**src/rtl/round_robin_arbiter_pkg.sv**
```systemverilog
// Shared definitions for the round-robin arbiter: FSM encodings and width helpers.
// Imported by the arbiter top and its priority picker.
package round_robin_arbiter_pkg;

    typedef enum logic [1:0] {
        ARB_IDLE       = 2'd0,
        ARB_GRANTED    = 2'd1,
        ARB_TURNAROUND = 2'd2
    } arb_state_t;

    // Binary index width for n requesters; never narrower than one bit.
    function automatic int index_width(input int n);
        return (n < 2) ? 1 : $clog2(n);
    endfunction

    // Width needed to hold a counter that saturates at value max_val.
    function automatic int count_width(input int max_val);
        return (max_val < 2) ? 1 : $clog2(max_val + 1);
    endfunction

endpackage

```
**src/rtl/round_robin_arbiter_rr_priority_pick.sv**
```systemverilog
// Combinational rotating-priority picker: first set request after last_owner,
// wrapping modulo INPUTS, found by masking a doubled request vector.
module rr_priority_pick
    import round_robin_arbiter_pkg::*;
#(
    parameter int INPUTS      = 4,
    parameter int INDEX_WIDTH = index_width(INPUTS)
) (
    input  logic [INPUTS-1:0]      request,
    input  logic [INDEX_WIDTH-1:0] last_owner,
    output logic [INPUTS-1:0]      winner,
    output logic [INDEX_WIDTH-1:0] winner_index,
    output logic                   found
);

    localparam int DW = 2 * INPUTS;

    logic [DW-1:0] doubled;
    logic [DW-1:0] mask;
    logic [DW-1:0] masked;

    // Positions last_owner+1 .. last_owner+INPUTS of the doubled vector visit
    // every requester exactly once, in rotation order.
    assign doubled = {request, request};
    assign mask    = {DW{1'b1}} << (int'(last_owner) + 1);
    assign masked  = doubled & mask;

    always_comb begin
        winner       = '0;
        winner_index = '0;
        found        = 1'b0;
        for (int p = 0; p < DW; p++) begin
            if (masked[p] && !found) begin
                found        = 1'b1;
                winner_index = INDEX_WIDTH'(p % INPUTS);
                winner       = INPUTS'(1) << (p % INPUTS);
            end
        end
    end

endmodule

```
**src/rtl/round_robin_arbiter.sv**
```systemverilog
// Registered round-robin arbiter with bus turnaround gap and optional hold limit.
// grant drives the one-hot select of the shared output mux.
//
//   state          | meaning
//   ARB_IDLE       | no owner; arbitrate among current requests
//   ARB_GRANTED    | one owner holds the bus; count hold cycles
//   ARB_TURNAROUND | one-cycle bus release gap after an owner leaves
module round_robin_arbiter
    import round_robin_arbiter_pkg::*;
#(
    parameter int INPUTS      = 4,
    parameter int HOLD_LIMIT  = 0,
    parameter int INDEX_WIDTH = index_width(INPUTS)
) (
    input  logic                   clk,
    input  logic                   rst_n,
    input  logic [INPUTS-1:0]      request,
    input  logic [INPUTS-1:0]      lock,
    output logic [INPUTS-1:0]      grant,
    output logic                   grantValid,
    output logic [INDEX_WIDTH-1:0] grantIndex,
    output logic                   preempted
);

    localparam int HOLD_WIDTH = count_width(HOLD_LIMIT);
    localparam logic [HOLD_WIDTH-1:0] HOLD_MAX  = HOLD_WIDTH'(HOLD_LIMIT);
    localparam logic [HOLD_WIDTH-1:0] HOLD_TRIP =
        HOLD_WIDTH'((HOLD_LIMIT == 0) ? 0 : HOLD_LIMIT - 1);

    arb_state_t             state;
    logic [INDEX_WIDTH-1:0] last_owner;
    logic [HOLD_WIDTH-1:0]  hold_count;

    logic [INPUTS-1:0]      pick_winner;
    logic [INDEX_WIDTH-1:0] pick_index;
    logic                   pick_found;

    logic owner_request;
    logic owner_locked;
    logic others_waiting;
    logic hold_hit;

    rr_priority_pick #(
        .INPUTS      (INPUTS),
        .INDEX_WIDTH (INDEX_WIDTH)
    ) u_pick (
        .request      (request),
        .last_owner   (last_owner),
        .winner       (pick_winner),
        .winner_index (pick_index),
        .found        (pick_found)
    );

    assign owner_request  = |(request & grant);
    assign owner_locked   = |(lock & grant);
    assign others_waiting = |(request & ~grant);
    // Compare with >= so that an owner whose lock kept it past the limit
    // (counter saturated) is preempted as soon as the lock drops.
    assign hold_hit       = (HOLD_LIMIT != 0) && (hold_count >= HOLD_TRIP);

    always_ff @(posedge clk or negedge rst_n) begin
        if (!rst_n) begin
            state      <= ARB_IDLE;
            grant      <= '0;
            grantValid <= 1'b0;
            grantIndex <= INDEX_WIDTH'(INPUTS - 1);
            last_owner <= INDEX_WIDTH'(INPUTS - 1);
            hold_count <= '0;
            preempted  <= 1'b0;
        end else begin
            preempted <= 1'b0;
            case (state)
                ARB_IDLE: begin
                    hold_count <= '0;
                    if (pick_found) begin
                        grant      <= pick_winner;
                        grantValid <= 1'b1;
                        grantIndex <= pick_index;
                        state      <= ARB_GRANTED;
                    end
                end
                ARB_GRANTED: begin
                    if (hold_count != HOLD_MAX) begin
                        hold_count <= hold_count + 1'b1;
                    end
                    if (!owner_request) begin
                        grant      <= '0;
                        grantValid <= 1'b0;
                        last_owner <= grantIndex;
                        state      <= ARB_TURNAROUND;
                    end else if (hold_hit && !owner_locked && others_waiting) begin
                        grant      <= '0;
                        grantValid <= 1'b0;
                        preempted  <= 1'b1;
                        last_owner <= grantIndex;
                        state      <= ARB_TURNAROUND;
                    end
                end
                ARB_TURNAROUND: begin
                    hold_count <= '0;
                    state      <= ARB_IDLE;
                end
                default: begin
                    grant      <= '0;
                    grantValid <= 1'b0;
                    hold_count <= '0;
                    state      <= ARB_IDLE;
                end
            endcase
        end
    end

    grant_onehot: assert property (@(posedge clk) disable iff (!rst_n) $onehot0(grant));
    valid_match:  assert property (@(posedge clk) disable iff (!rst_n) grantValid == |grant);

endmodule

```
**config.mk**
```make
export PLATFORM = asap7
export DESIGN_NAME = round_robin_arbiter
export DESIGN_NICKNAME = d
export VERILOG_FILES = /design/src/rtl/round_robin_arbiter_pkg.sv /design/src/rtl/round_robin_arbiter_rr_priority_pick.sv /design/src/rtl/round_robin_arbiter.sv
export SDC_FILE = /design/constraint.sdc
export NUM_CORES = 1
export LEC_CHECK = 0
export ABC_AREA = 1
export BUFFER_PORTS_ARGS = -buffer_cell BUFx2_ASAP7_75t_R
export CAP_MARGIN = 15
export CORE_MARGIN = 1.2
export CORE_UTILIZATION = 45
export CORNER = BC
export DETAILED_ROUTE_END_ITERATION = 12
export GPL_ROUTABILITY_DRIVEN = 1
export PLACE_DENSITY = 0.76
export SLEW_MARGIN = 10
export SYNTH_ARGS = -nofsm -noshare
export SYNTH_HDL_FRONTEND = slang
export SYNTH_SLANG_ARGS = --single-unit
```
**constraint.sdc**
```tcl
# times in ps, capacitances in fF
create_clock -name clk -period 180 [get_ports clk]
set_input_delay 54 -clock clk [delete_from_list [all_inputs] [get_ports clk]]
set_output_delay 54 -clock clk [all_outputs]
set_load 5 [all_outputs]
```
# --- After elaboration in Yosys (flattened, before gate mapping) ---
# Index checks and enable logic that the tools add are counted.
# W data, S select, Z words.
op_classes:
  n_reduce_logical: 20
  shift: 1
  addsub: 1
  bitwise_logic: 4
  eq_ne: 4
  muxes: 33
op_table:
  columns: ["op", "count"]
  rows:
  - ["$mux W4", 9]
  - ["$shl A8 B32 Y8 const A", 1]
  - ["$mux W2", 9]
  - ["$mux W1", 12]
  - ["$pmux W4 S3", 1]
  - ["$and A8 B8 Y8", 1]
  - ["$logic_and A1 B1 Y1", 7]
  - ["$logic_not A1 Y1", 7]
  - ["$reduce_and A2 Y1", 3]
  - ["$and A4 B4 Y4", 1]
  - ["$ne A2 B2 Y1 const B", 2]
  - ["$pmux W2 S2", 1]
  - ["$reduce_or A4 Y1", 1]
  - ["$add A2 B1 Y3 const B", 1]
  - ["$pmux W1 S3", 1]
  - ["$reduce_and A3 Y1", 1]
  - ["$eq A2 B1 Y1 const B", 1]
  - ["$eq A2 B2 Y1 const B", 1]
  - ["$logic_not A2 Y1", 1]
  - ["$not A1 Y1", 2]
totals:
  output_inout_bits: 8
  input_bits: 10
  reg_bits: 11

# --- Logic depth before layout (Yosys ltp) ---
# Gate-level depths: netlist of run 1.
logic_depth:
  ltp_word: 27
  depth_mapped: 8
  depth_no_buf: 7

# --- Modules after synthesis ---
# Synthesis of run 1 repeated with hierarchy kept, for this count alone.
unflattened:
  hier_cells: 92
  area_unflattened_um2: 11.445
modules_own_cells:
  columns: ["module", "seq_area_each_um2", "area_each_um2", "instances", "cells_per_inst"]
  rows:
  - ["round_robin_arbiter", 4.170, 8.806, 1, 65]
  - ["rr_priority_pick", 0.000, 2.639, 1, 27]

# --- Worst setup path after synthesis of run 1 ---
# OpenSTA, ideal clock, no wires.
synth_timing:
  path_type: "in2reg"
  start: "input request[3]"
  end: "register grantValid"
  t_arrival_ps: 178.4
  slack_ps: -13.7
  required_ps: 164.7
  path_stages: 8
  setup_time_ps: 15.3
  n_path_buf: 1
  cell_sequence: "BUFx3 > OAI21x1 > OAI21x1 > NOR2x2 > NAND3x2 > OAI21x1 > NAND2x2 > OAI21x1"
synth_between:
  elab_chain_cells: 17
synth_rtl:
  columns: ["item", "line_no", "source"]
  rows:
  - ["start: declaration", "round_robin_arbiter.sv:17", "input logic [INPUTS-1:0] request,"]
  - ["$and A8 B8 Y8", "round_robin_arbiter_rr_priority_pick.sv:26", "assign masked = doubled & mask;"]
  - ["$logic_and A1 B1 Y1", "round_robin_arbiter_rr_priority_pick.sv:33", "if (masked[p] && !found) begin"]
  - ["$mux W1", "round_robin_arbiter_rr_priority_pick.sv:33", null]
  - ["$logic_not A1 Y1", "round_robin_arbiter_rr_priority_pick.sv:33", null]
  - ["$logic_and A1 B1 Y1", "round_robin_arbiter_rr_priority_pick.sv:33", null]
  - ["$mux W1", "round_robin_arbiter_rr_priority_pick.sv:33", null]
  - ["$logic_not A1 Y1", "round_robin_arbiter_rr_priority_pick.sv:33", null]
  - ["$logic_and A1 B1 Y1", "round_robin_arbiter_rr_priority_pick.sv:33", null]
  - ["$mux W1", "round_robin_arbiter_rr_priority_pick.sv:33", null]
  - ["$logic_not A1 Y1", "round_robin_arbiter_rr_priority_pick.sv:33", null]
  - ["$logic_and A1 B1 Y1", "round_robin_arbiter_rr_priority_pick.sv:33", null]
  - ["$mux W1", "round_robin_arbiter_rr_priority_pick.sv:33", null]
  - ["$logic_not A1 Y1", "round_robin_arbiter_rr_priority_pick.sv:33", null]
  - ["$logic_and A1 B1 Y1", "round_robin_arbiter_rr_priority_pick.sv:33", null]
  - ["$mux W1", "round_robin_arbiter_rr_priority_pick.sv:33", null]
  - ["$ne A2 B2 Y1 (no source line)", null, null]
  - ["$reduce_and A3 Y1 (no source line) *", null, null]
  - ["end signal: assignment", "round_robin_arbiter.sv:65", "grantValid <= 1'b0;"]
  - ["end signal: assignment", "round_robin_arbiter.sv:77", "grantValid <= 1'b1;"]
  - ["end signal: assignment", "round_robin_arbiter.sv:88", "grantValid <= 1'b0;"]
  - ["end: declaration", "round_robin_arbiter.sv:20", "output logic grantValid,"]
# Mark *: on every way between the ends. The rest lies on a longest branch, timed or not.
# A chain may end at the register's enable or synchronous reset.

# --- Worst setup path in the final report of run 1 ---
layout_timing:
  start: "register last_owner[0]"
  end: "register grantIndex[1]"
layout_between:
  elab_chain_cells: 26
layout_rtl:
  columns: ["item", "line_no", "source"]
  rows:
  - ["start: declaration", "round_robin_arbiter.sv:31", "logic [INDEX_WIDTH-1:0] last_owner;"]
  - ["start signal: assignment", "round_robin_arbiter.sv:67", "last_owner <= INDEX_WIDTH'(INPUTS - 1);"]
  - ["start signal: assignment", "round_robin_arbiter.sv:89", "last_owner <= grantIndex;"]
  - ["start signal: assignment", "round_robin_arbiter.sv:95", "last_owner <= grantIndex;"]
  - ["$add A2 B1 Y3 *", "round_robin_arbiter_rr_priority_pick.sv:25", "assign mask = {DW{1'b1}} << (int'(last_owner) + 1);"]
  - ["$shl A8 B32 Y8 *", "round_robin_arbiter_rr_priority_pick.sv:25", null]
  - ["$and A8 B8 Y8 *", "round_robin_arbiter_rr_priority_pick.sv:26", null]
  - ["$mux W1", "round_robin_arbiter_rr_priority_pick.sv:33", null]
  - ["$logic_not A1 Y1", "round_robin_arbiter_rr_priority_pick.sv:33", null]
  - ["$logic_and A1 B1 Y1", "round_robin_arbiter_rr_priority_pick.sv:33", null]
  - ["$mux W1", "round_robin_arbiter_rr_priority_pick.sv:33", null]
  - ["$logic_not A1 Y1", "round_robin_arbiter_rr_priority_pick.sv:33", null]
  - ["[... 10 more ...]", null, null]
  - ["$mux W1", "round_robin_arbiter_rr_priority_pick.sv:33", null]
  - ["$logic_not A1 Y1", "round_robin_arbiter_rr_priority_pick.sv:33", null]
  - ["$logic_and A1 B1 Y1", "round_robin_arbiter_rr_priority_pick.sv:33", null]
  - ["$mux W1", "round_robin_arbiter_rr_priority_pick.sv:33", null]
  - ["$logic_not A1 Y1", "round_robin_arbiter_rr_priority_pick.sv:33", null]
  - ["$logic_and A1 B1 Y1", "round_robin_arbiter_rr_priority_pick.sv:33", null]
  - ["$mux W1", "round_robin_arbiter_rr_priority_pick.sv:33", null]
  - ["$reduce_and A2 Y1 (no source line)", null, null]
  - ["end signal: assignment", "round_robin_arbiter.sv:66", "grantIndex <= INDEX_WIDTH'(INPUTS - 1);"]
  - ["end signal: assignment", "round_robin_arbiter.sv:78", "grantIndex <= pick_index;"]
  - ["end: declaration", "round_robin_arbiter.sv:21", "output logic [INDEX_WIDTH-1:0] grantIndex,"]
# Marked as above.

==> results of run 1 <==
sequential cells by signal, summed over array words and instances (netlist names):
| register | count |
|---|---|
| grant | 4 |
| state | 2 |
| last_owner | 2 |
| grantValid | 1 |
| grantIndex | 2 |
metrics by stage:
stage | hold slack (ps) | util (%)
4_1_cts | 25.1 | 62.2
3_3_place_gp | 37.9 | 60.9
5_1_grt | 24.4 | 63.0
2_1_floorplan | 28.2 | -
3_5_place_dp | 38.1 | 60.9
6_report | 24.5 | 63.0
cell usage in the layout (no fill, tap or decap), drive strengths merged:
cell type | Yosys | layout
AND2 | 1 | 1
AND3 | 1 | 1
AO21 | 4 | 4
AO22 | 2 | 2
AOI21 | 5 | 5
BUF | 5 | 31
DFFASRHQN | 11 | 11
INV | 14 | 14
NAND2 | 11 | 11
NAND3 | 1 | 1
NOR2 | 5 | 5
OAI21 | 13 | 13
OR4 | 1 | 1
TIEHI | 1 | 11
TIELO | 1 | 1
routing by layer:
metal / part of all wire (%) / GRT usage (%) / wire [µm]
M2: 36 / 8.53 / 63
M3: 52 / 9.91 / 90
M4: 5.2 / 2.07 / 9
M5: 6.4 / 2.46 / 11
M6: 0 / 0 / 0
M7: 0 / 0 / 0
cell families after synthesis:
logic type / Yosys count / share of synthesized area [%]
other: 2 / 0.857
AO/OA/AOI/OAI: 24 / 26.6
buffers and inverters: 19 / 11.3
AND/OR/NAND/NOR: 20 / 20.4
flip-flops: 11 / 40.9
path summary, 6_finish.rpt:
path / start / to / slack, ps / cells after the start
max reg2reg: last_owner[0] / grantIndex[1] / 5 / 7
max in group asynchronous: rst_n / last_owner[0] / 129 / 1
min in group clk: grant[0] / grant[0] / 38 / 1
max: last_owner[0] / grantIndex[1] / 5 / 7
min: rst_n / grant[2] / 25 / 1
min reg2reg: grant[0] / grant[0] / 38 / 1
final cells by class:
cell class / instances / area [µm²]
timing repair buffer: 27 / 2.19
fill: 140 / 7.98
clock buffer: 4 / 0.292
tie: 12 / 0.525
tap: 34 / 0.991
sequential: 11 / 4.17
multi-input combinational: 44 / 4.80
inverter: 14 / 0.627
report_power, final:
part | leakage [nW] | internal, mW | total [mW] | switching (mW)
sequential | 1.22 | 0.145 | 0.176 | 0.0316
clock | 0.174 | 0.0295 | 0.0598 | 0.0304
combinational | 4.80 | 0.156 | 0.389 | 0.233
repair_timing:
| action | in CTS | in global routing |
|---|---|---|
| setup buffers | 0 | 2 |
| endpoints found under the setup margin | 0 | 5 |
| gates resized for setup | 0 | 0 |
==> summary.txt, run 1 <==
Run status
  – Outcome: completed

STA
  – Slew Limit Headroom: 86.9%
  – Peak Freq: 5720 MHz
  – Final Cycle Share: 97.1%
  – Unrepaired setup endpoints after global routing: no
  – Setup TNS Final: 0 ps
  – Max Slew Vio Count: 0
  – Setup violators final: 0
  – Final worst setup slack: 5.20 ps
  – Final min period: 175 ps
  – Slew @ Worst Pin: 41.8 ps
  – Final hold vios: 0
  – Setup Skew: 1.53 ps

Synth
  – Synth Cell Area: 10.2 µm²
  – Largest cells by area after synthesis: DFFASRHQNx1 41%, OAI21x1 15%, NAND2x1 8.6%, AOI21x1 5.7%, INVx1 5.6%
  – Unique masters post-synth: 20
  – Flops & latches, synth: 11
  – Post-Synthesis Cells: 76
  – Synth warnings: 1
  – Leading register cell type out of synthesis: DFFASRHQNx1
  – Area share of the leading cell type in the synthesized netlist: 40.9%
  – FFs w/ async S/R, synth: 100%
  – Area leader, netlist: DFFASRHQNx1
  – Synth Area per Inst: 0.134 µm²
  – Sequential element share of the synthesized area: 40.9%
  – Most frequent cells after synthesis: 13 x INVx1, 13 x OAI21x1, 11 x DFFASRHQNx1

GRT
  – Largest net degree at the start of global routing: 12
  – Number of global-route vias before repair: 736
  – Total grt overflow: 0
  – GRT Total Usage: 4.70%
  – First-pass GRT wire length: 299 µm

Drt
  – DRC errors left: 0
  – Final wirelength: 173 µm
  – Wire length per cell: 1.18 µm
  – DR vias: 728
  – Final ANT Viol Nets: 0
  – Vias/cell: 4.99
  – Pre-Repair DR Iteration Count: 2
  – DRT iter0 DRCs: 3

Layout
  – Diode count: 0
  – Design area: 13.6 µm²
  – Area grow syn2layout: 33.1%
  – Fin nets: 123
  – Layout Cells excl Fill: 146
  – Share of cells above drive strength 1: 32.1%

Die
  – Die H: 7.16 µm
  – Die area: 51.3 µm²
  – Initial core utilization: 47.3%
  – Top Ports: 18
  – Core Region: 21.6 µm²
  – Die width: 7.16 µm
  – Cell Rows: 17

Critical path
  – CP max-delay cell: DFFASRHQNx1
  – Crit-path most repeated cell: OAI21x1
  – WP buf/inv: 1
  – Worst-path cell chain: AOI21x1, OAI21x1, NOR2x2, NAND3x2, OAI21x1, BUFx3, OAI21x1
  – CP Data Required Time: 197 ps
  – CP peak stage delay: 53 ps
  – Critical path class: flop to flop
  – Data arrival, critical path: 192 ps
  – CP startpoint kind: flop
  – CP max FO: 5
  – Delay-heaviest family, CP: compound AO/OA/AOI/OAI gates
  – Endpoint class of the critical path: flop

Job
  – Max-Cap Viols: 0

Power and ir drop
  – Total power: 0.625 mW
  – Pwr dens: 46000 nW/µm²
  – VDD IR max: 13300 µV
  – Pleak: 6.20 nW

CTS
  – Num CTS Buffers: 3
  – Clock Tree Buf Depth: 2
  – Clk sinks: 11
  – CTS Root Cell: BUFx2
  – Clock Latency Late Sink: 29 ps
  – H-tree Lvls: 1
  – Worst-path clk slew: 15 ps
  – CTS tree: done
  – Hold-fix buffers at CTS: 0

Placement
  – GPL Wtd Cong: 0.448
  – Port bufs: 12
  – Placed insts: 140
  – Final HPWL DP: 149 µm
  – DP Area: 13.1 µm²
  – Dpl ws: -7.56 ps

Min path
  – Hold Path Class: input pin to asynchronous set/reset pin
No activity file was read; power rests on OpenSTA's default activity.
==> inputs of run 2 (changes only) <==
ABC_AREA = 0   (was 1)
==> summary.txt, run 2 <==
CTS
  – Post-CTS Resized: 0 (unchanged)
  – Post-CTS setup-driven buffer insertion count: 0 (unchanged)
  – CTS tree: done
  – Hold-fix buffers at CTS: 0 (unchanged)
  – Num CTS Buffers: 3 (unchanged)
  – Clk sinks: 11 (unchanged)
  – H-tree Lvls: 1 (unchanged)
  – Worst-path clk slew: 16 ps (about the same)
  – CTS Root Cell: BUFx2
  – Clock Latency Late Sink: 30 ps (about the same)
  – Clock Tree Buf Depth: 2 (unchanged)

Drt
  – DRC errors left: 0 (unchanged)
  – M3 wire len: 79 µm (-12%)
  – M4 Wirelength: 8 µm (-11%)
  – Final ANT Viol Nets: 0 (unchanged)
  – DR vias: 704 (-3.3%)
  – Wire length per cell: 1.28 µm (+8.2%)
  – Pre-Repair DR Iteration Count: 4 (+2)
  – M2 WL: 72 µm (+14%)
  – DRT iter0 DRCs: 32 (+29)
  – Final wirelength: 168 µm (-2.9%)
  – Vias/cell: 5.37 (+7.8%)

Synth
  – Xor/xnor share of the synthesized area: 0% (unchanged)
  – Simple-gate portion of the synthesized area: 11.0% (-9.5 points)
  – Area leader, netlist: DFFASRHQNx1
  – Synth Cell Area: 9.58 µm² (-6.1%)
  – Area share of the leading cell type in the synthesized netlist: 43.5% (+2.7 points)
  – Post-Synthesis Cells: 74 (-2.6%)
  – Largest family of logic cells by synthesized area: compound AO/OA/AOI/OAI gates
  – Most frequent cell after synthesis: INVx1
  – Most frequent cells after synthesis: 16 x INVx1, 11 x DFFASRHQNx1, 9 x AO21x1
  – Flops & latches, synth: 11 (unchanged)
  – Leading register cell type out of synthesis: DFFASRHQNx1
  – Synth Area per Inst: 0.129 µm² (-3.6%)
  – Post-synthesis adder-cell area fraction: 0% (unchanged)
  – Sequential element share of the synthesized area: 43.5% (+2.7 points)
  – Largest cells by area after synthesis: DFFASRHQNx1 44%, AO21x1 8.2%, INVx1 7.3%, AO221x1 6.1%, AOI21x1 4.9%
  – Synth warnings: 1 (unchanged)
  – Unique masters post-synth: 20 (unchanged)
  – FFs w/ async S/R, synth: 100% (unchanged)
  – Post-synthesis compound-gate area fraction: 32.0% (+5.4 points)

STA
  – Unrepaired setup endpoints after global routing: no
  – Hold_ws: 25.2 ps (+0.661 ps)
  – Slew @ Worst Pin: 43.0 ps (+1.15 ps)
  – Final worst setup slack: 17.1 ps (+12.0 ps)
  – Setup violators final: 0 (unchanged)
  – Final hold vios: 0 (unchanged)
  – Peak Freq: 6140 MHz (+7.3%)
  – Final Cycle Share: 90.5% (-6.6 points)
  – Setup TNS Final: 0 ps (unchanged)
  – Slew Limit Headroom: 86.6% (-0.36 points)
  – Setup Skew: 1.91 ps (+0.375 ps)
  – Final min period: 163 ps (-12.0 ps)
  – Max Slew Vio Count: 0 (unchanged)

Layout
  – Design area: 12.0 µm² (-12%)
  – Max reg flops: 4 (unchanged)
  – Fin nets: 110 (-11%)
  – Area grow syn2layout: 25.3%
  – Diode count: 0 (unchanged)
  – Most frequent cells in the layout: 16 x INVx1, 16 x BUFx2, 11 x DFFASRHQNx1, 11 x TIEHIx1, 9 x AO21x1
  – Largest Register: grant
  – Layout Cells excl Fill: 131 (-10%)
  – Share of cells above drive strength 1: 31.3% (-0.83 points)

GRT
  – Largest net degree at the start of global routing: 12 (unchanged)
  – GRT Total Usage: 4.55% (-0.15 points)
  – Most used routing layer: M2
  – First-pass GRT wire length: 283 µm (-5.4%)
  – Total grt overflow: 0 (unchanged)
  – GRT M2 Usage: 9.74% (+1.2 points)
  – M3 Usage GRT: 8.30% (-1.6 points)
  – M4 usage: 1.85% (-0.22 points)
  – Number of global-route vias before repair: 664 (-9.8%)

Placement
  – Port bufs: 12 (unchanged)
  – GPL Wtd Cong: 0.455 (+1.6%)
  – Placed insts: 127 (-9.3%)
  – Dpl ws: 7.52 ps (+15.1 ps)
  – Final HPWL DP: 140 µm (-6.2%)
  – DP Area: 11.7 µm² (-11%)

Min path
  – Hold Path Class: input pin to asynchronous set/reset pin

Die
  – Initial core utilization: 48.9% (+1.6 points)
  – Die area: 49.2 µm² (-4.1%)
  – Cell Rows: 16 (-1)
  – Core Region: 19.6 µm² (-9.1%)
  – Die H: 7.01 µm (-2.1%)
  – Top Ports: 18 (unchanged)
  – Die width: 7.01 µm (-2.1%)

Job
  – Max-Cap Viols: 0 (unchanged)

Critical path
  – Critical path class: flop to primary output
  – RR Endpoint: grant[3]
  – Flop2flop setup slack: 20 ps (+15 ps)
  – CP max-delay cell: DFFASRHQNx1
  – Delay-heaviest family, CP: flip-flops
  – WP buf/inv: 2 (+1)
  – Reg2Reg Depth: 5 (-2)
  – CP max FO: 2 (-3)
  – Endpoint class of the critical path: primary output
  – CP startpoint kind: flop
  – Data arrival, critical path: 109 ps (-83 ps)
  – CP peak stage delay: 46 ps (-7 ps)
  – CP Data Required Time: 126 ps (-71 ps)
  – Reg2reg start: grant[0]
  – Worst-path cell chain: INVx1, BUFx2

Power and ir drop
  – Clock share of power: 10.1% (+0.5 points)
  – VDD IR max: 11400 µV (-14%)
  – Pwr dens: 49600 nW/µm² (+7.9%)
  – Pleak: 5.05 nW (-19%)
  – Combinational power share: 57.1% (-5.1 points)
  – Sw Ratio: 45.4% (-1.8 points)
  – P_sw: 0.270 mW (-8.5%)
  – Flop pwr share: 32.8% (+4.6 points)
  – Internal power: 0.325 mW (-1.4%)

Run status
  – Outcome: completed
## run 2: how the worst max path moves through the flow
| stage | startpoint | end | depth (start not counted) |
|---|---|---|---|
| floorplan | grant[0] | last_owner[0] | 6 |
| global placement | request[0] | grant[3] | 5 |
| detailed placement | request[0] | grant[3] | 5 |
| CTS | grantIndex[0] | grantIndex[0] | 2 |
| global route | grant[3] | grant[3] | 2 |
| finish | grantIndex[0] | grantIndex[0] | 2 |
## run 2: per-stage QoR
stage                     power [mW]  utilization (%)
after floorplan                0.493                -
after global placement         0.535             59.7
after detailed placement       0.539             59.7
after CTS                      0.599             61.2
after global routing           0.621             61.2
final                          0.595             61.2
## run 2: power groups by stage
stage                     registers, mW  clock network (mW)  logic, mW
after global routing              0.199              0.0648      0.357
after global placement            0.197                   0      0.338
after CTS                         0.196              0.0612      0.342
after detailed placement          0.198                   0      0.341
after floorplan                   0.184                   0      0.309
final                             0.195              0.0599      0.340
## run 2: area by class of cell
class | instances | area [µm²]
fill | 131 | 7.60
timing repair buffer | 15 | 1.14
multi-input combinational | 39 | 4.11
inverter | 18 | 0.831
tie | 12 | 0.525
tap | 32 | 0.933
sequential | 11 | 4.17
clock buffer | 4 | 0.292
## run 2: per-layer routing
layer / vias to the layer above / part of all wire, %
M6: 0 / 0
M1: 277 / -
M7: - / 0
M4: 7 / 4.8
M2: 396 / 43
M3: 24 / 47
M5: 0 / 4.2
## run 2: cell families after synthesis
logic type / Yosys count
and+or+nand+nor: 12
buffers and inverters: 22
DFF: 11
other: 2
AOI/OAI and AO/OA: 27
==> inputs of run 3 (changes only) <==
CTS_BUF_LIST = BUFx4_ASAP7_75t_R BUFx8_ASAP7_75t_R   (was not set)
SKIP_LAST_GASP = 1   (was not set)
==> summary.txt, run 3 (same netlist as run 2, synthesis figures left out) <==
Layout
  – Max reg flops: 4 (unchanged)
  – Area grow syn2layout: 26.5%
  – Diode count: 0 (unchanged)
  – Fin nets: 110 (unchanged)
  – Design area: 12.1 µm² (+0.97%)
  – Most frequent cells in the layout: 16 x INVx1, 12 x BUFx2, 11 x DFFASRHQNx1, 11 x TIEHIx1, 9 x AO21x1
  – Layout Cells excl Fill: 131 (unchanged)
  – Most common cell after layout, fill and taps aside: INVx1
  – Share of cells above drive strength 1: 31.3% (unchanged)
  – Largest Register: grant

Min path
  – Hold Path Class: input pin to asynchronous set/reset pin

Critical path
  – CP max FO: 2 (unchanged)
  – Critical path class: flop to primary output
  – RR Endpoint: grant[3]
  – Reg2Reg Depth: 5 (unchanged)
  – Worst-path cell chain: INVx1, BUFx2
  – Reg2reg start: grant[0]
  – Endpoint class of the critical path: primary output
  – Data arrival, critical path: 114 ps (+5 ps)
  – CP max-delay cell: DFFASRHQNx1
  – CP Data Required Time: 126 ps (about the same)
  – Flop2flop setup slack: 20 ps (about the same)
  – CP peak stage delay: 46 ps (about the same)
  – CP startpoint kind: flop

Run status
  – Outcome: completed

Power and ir drop
  – Clock share of power: 13.4% (+3.3 points)
  – VDD IR max: 11600 µV (+1.6%)
  – Flop pwr share: 31.6% (-1.2 points)
  – Combinational power share: 54.9% (-2.2 points)
  – Pwr dens: 51100 nW/µm² (+3.0%)
  – P_sw: 0.270 mW (about the same)
  – Pleak: 5.18 nW (+2.6%)
  – Internal power: 0.349 mW (+7.3%)
  – Sw Ratio: 43.7% (-1.7 points)

STA
  – Setup violators final: 0 (unchanged)
  – Final Cycle Share: 93.4% (+2.9 points)
  – Slew Limit Headroom: 86.6% (unchanged)
  – Final min period: 168 ps (+5.23 ps)
  – Max Slew Vio Count: 0 (unchanged)
  – Unrepaired setup endpoints after global routing: no
  – Hold_ws: 19.8 ps (-5.41 ps)
  – Final worst setup slack: 11.9 ps (-5.23 ps)
  – Slew @ Worst Pin: 43.0 ps (unchanged)
  – Setup TNS Final: 0 ps (unchanged)
  – Peak Freq: 5950 MHz (-3.1%)
  – Final hold vios: 0 (unchanged)
  – Setup Skew: 1.31 ps (-0.594 ps)

CTS
  – H-tree Lvls: 1 (unchanged)
  – Hold-fix buffers at CTS: 0 (unchanged)
  – CTS Root Cell: BUFx4
  – Clk sinks: 11 (unchanged)
  – Worst-path clk slew: 11 ps (-4 ps)
  – Clock Latency Late Sink: 36 ps (+6 ps)
  – Clock Tree Buf Depth: 2 (unchanged)
  – Num CTS Buffers: 3 (unchanged)
  – CTS tree: done
  – Post-CTS setup-driven buffer insertion count: 0 (unchanged)
  – Post-CTS Resized: 0 (unchanged)

Drt
  – DRC errors left: 0 (unchanged)
  – Final ANT Viol Nets: 0 (unchanged)
  – M3 wire len: 79 µm (unchanged)
  – Vias/cell: 5.37 (unchanged)
  – Pre-Repair DR Iteration Count: 4 (unchanged)
  – M2 WL: 72 µm (unchanged)
  – Final wirelength: 168 µm (unchanged)
  – M4 Wirelength: 8 µm (unchanged)
  – DRT iter0 DRCs: 32 (unchanged)
  – Wire length per cell: 1.28 µm (unchanged)
  – DR vias: 704 (unchanged)

GRT
  – First-pass GRT wire length: 283 µm (unchanged)
  – Total grt overflow: 0 (unchanged)
  – Number of global-route vias before repair: 664 (unchanged)
  – Largest net degree at the start of global routing: 12 (unchanged)
  – GRT Total Usage: 4.55% (unchanged)

Placement
  – Port bufs: 12 (unchanged)
  – Placed insts: 127 (unchanged)
  – Dpl ws: 7.52 ps (unchanged)
  – Final HPWL DP: 140 µm (unchanged)
  – GPL Wtd Cong: 0.455 (unchanged)
  – DP Area: 11.7 µm² (unchanged)

Die
  – Die area: 49.2 µm² (unchanged)
  – Cell Rows: 16 (unchanged)
  – Core Region: 19.6 µm² (unchanged)
  – Die H: 7.01 µm (unchanged)
  – Initial core utilization: 48.9% (unchanged)
  – Die width: 7.01 µm (unchanged)
  – Top Ports: 18 (unchanged)

Job
  – Max-Cap Viols: 0 (unchanged)
## run 3: changes by cell type in the layout (fill, tap and decap cells not counted)
cell / delta
BUFx2: -4
BUFx4: +4
## run 3: area by class of cell
class / count / area (µm²)
Clock buffer: 4 / 0.408
Fill cell: 130 / 7.48
Inverter: 18 / 0.831
Multi-Input combinational cell: 39 / 4.11
Sequential cell: 11 / 4.17
Tap cell: 32 / 0.933
Tie cell: 12 / 0.525
Timing Repair Buffer: 15 / 1.14
## run 3: metal layers
metal | vias up | share of wire, % | GRT usage, %
M7 | - | 0 | 0
M1 | 277 | - | -
M3 | 24 | 47 | 8.30
M2 | 396 | 43 | 9.74
M4 | 7 | 4.8 | 1.85
M6 | 0 | 0 | 0
M5 | 0 | 4.2 | 2.59
## run 3: worst max path at each step
stage          depth (start not counted)  slack [ps]             to           from
3_5_place_dp                           5           8       grant[3]     request[0]
2_1_floorplan                          6          22  last_owner[0]       grant[0]
6_report                               2          12       grant[3]       grant[3]
5_1_grt                                2           7       grant[3]       grant[3]
4_1_cts                                2          11  grantIndex[0]  grantIndex[0]
3_3_place_gp                           5           8       grant[3]     request[0]
## run 3: stage by stage
stage	util (%)	power (mW)
after floorplan	-	0.493
after global placement	59.7	0.535
after detailed placement	59.7	0.539
after CTS	61.8	0.623
after global routing	61.8	0.644
final	61.8	0.619
## run 3: critical path, delay by kind of cell (launching register included)
kind / cells / cell delay (ps)
DFF: 1 / 46
buffers and inverters: 2 / 32
## run 3: power by group through the flow
stage | logic, mW | registers (mW) | clock network, mW
floorplan | 0.309 | 0.184 | 0
global placement | 0.338 | 0.197 | 0
detailed placement | 0.341 | 0.198 | 0
CTS | 0.342 | 0.196 | 0.0846
global route | 0.357 | 0.199 | 0.0882
finish | 0.340 | 0.196 | 0.0832
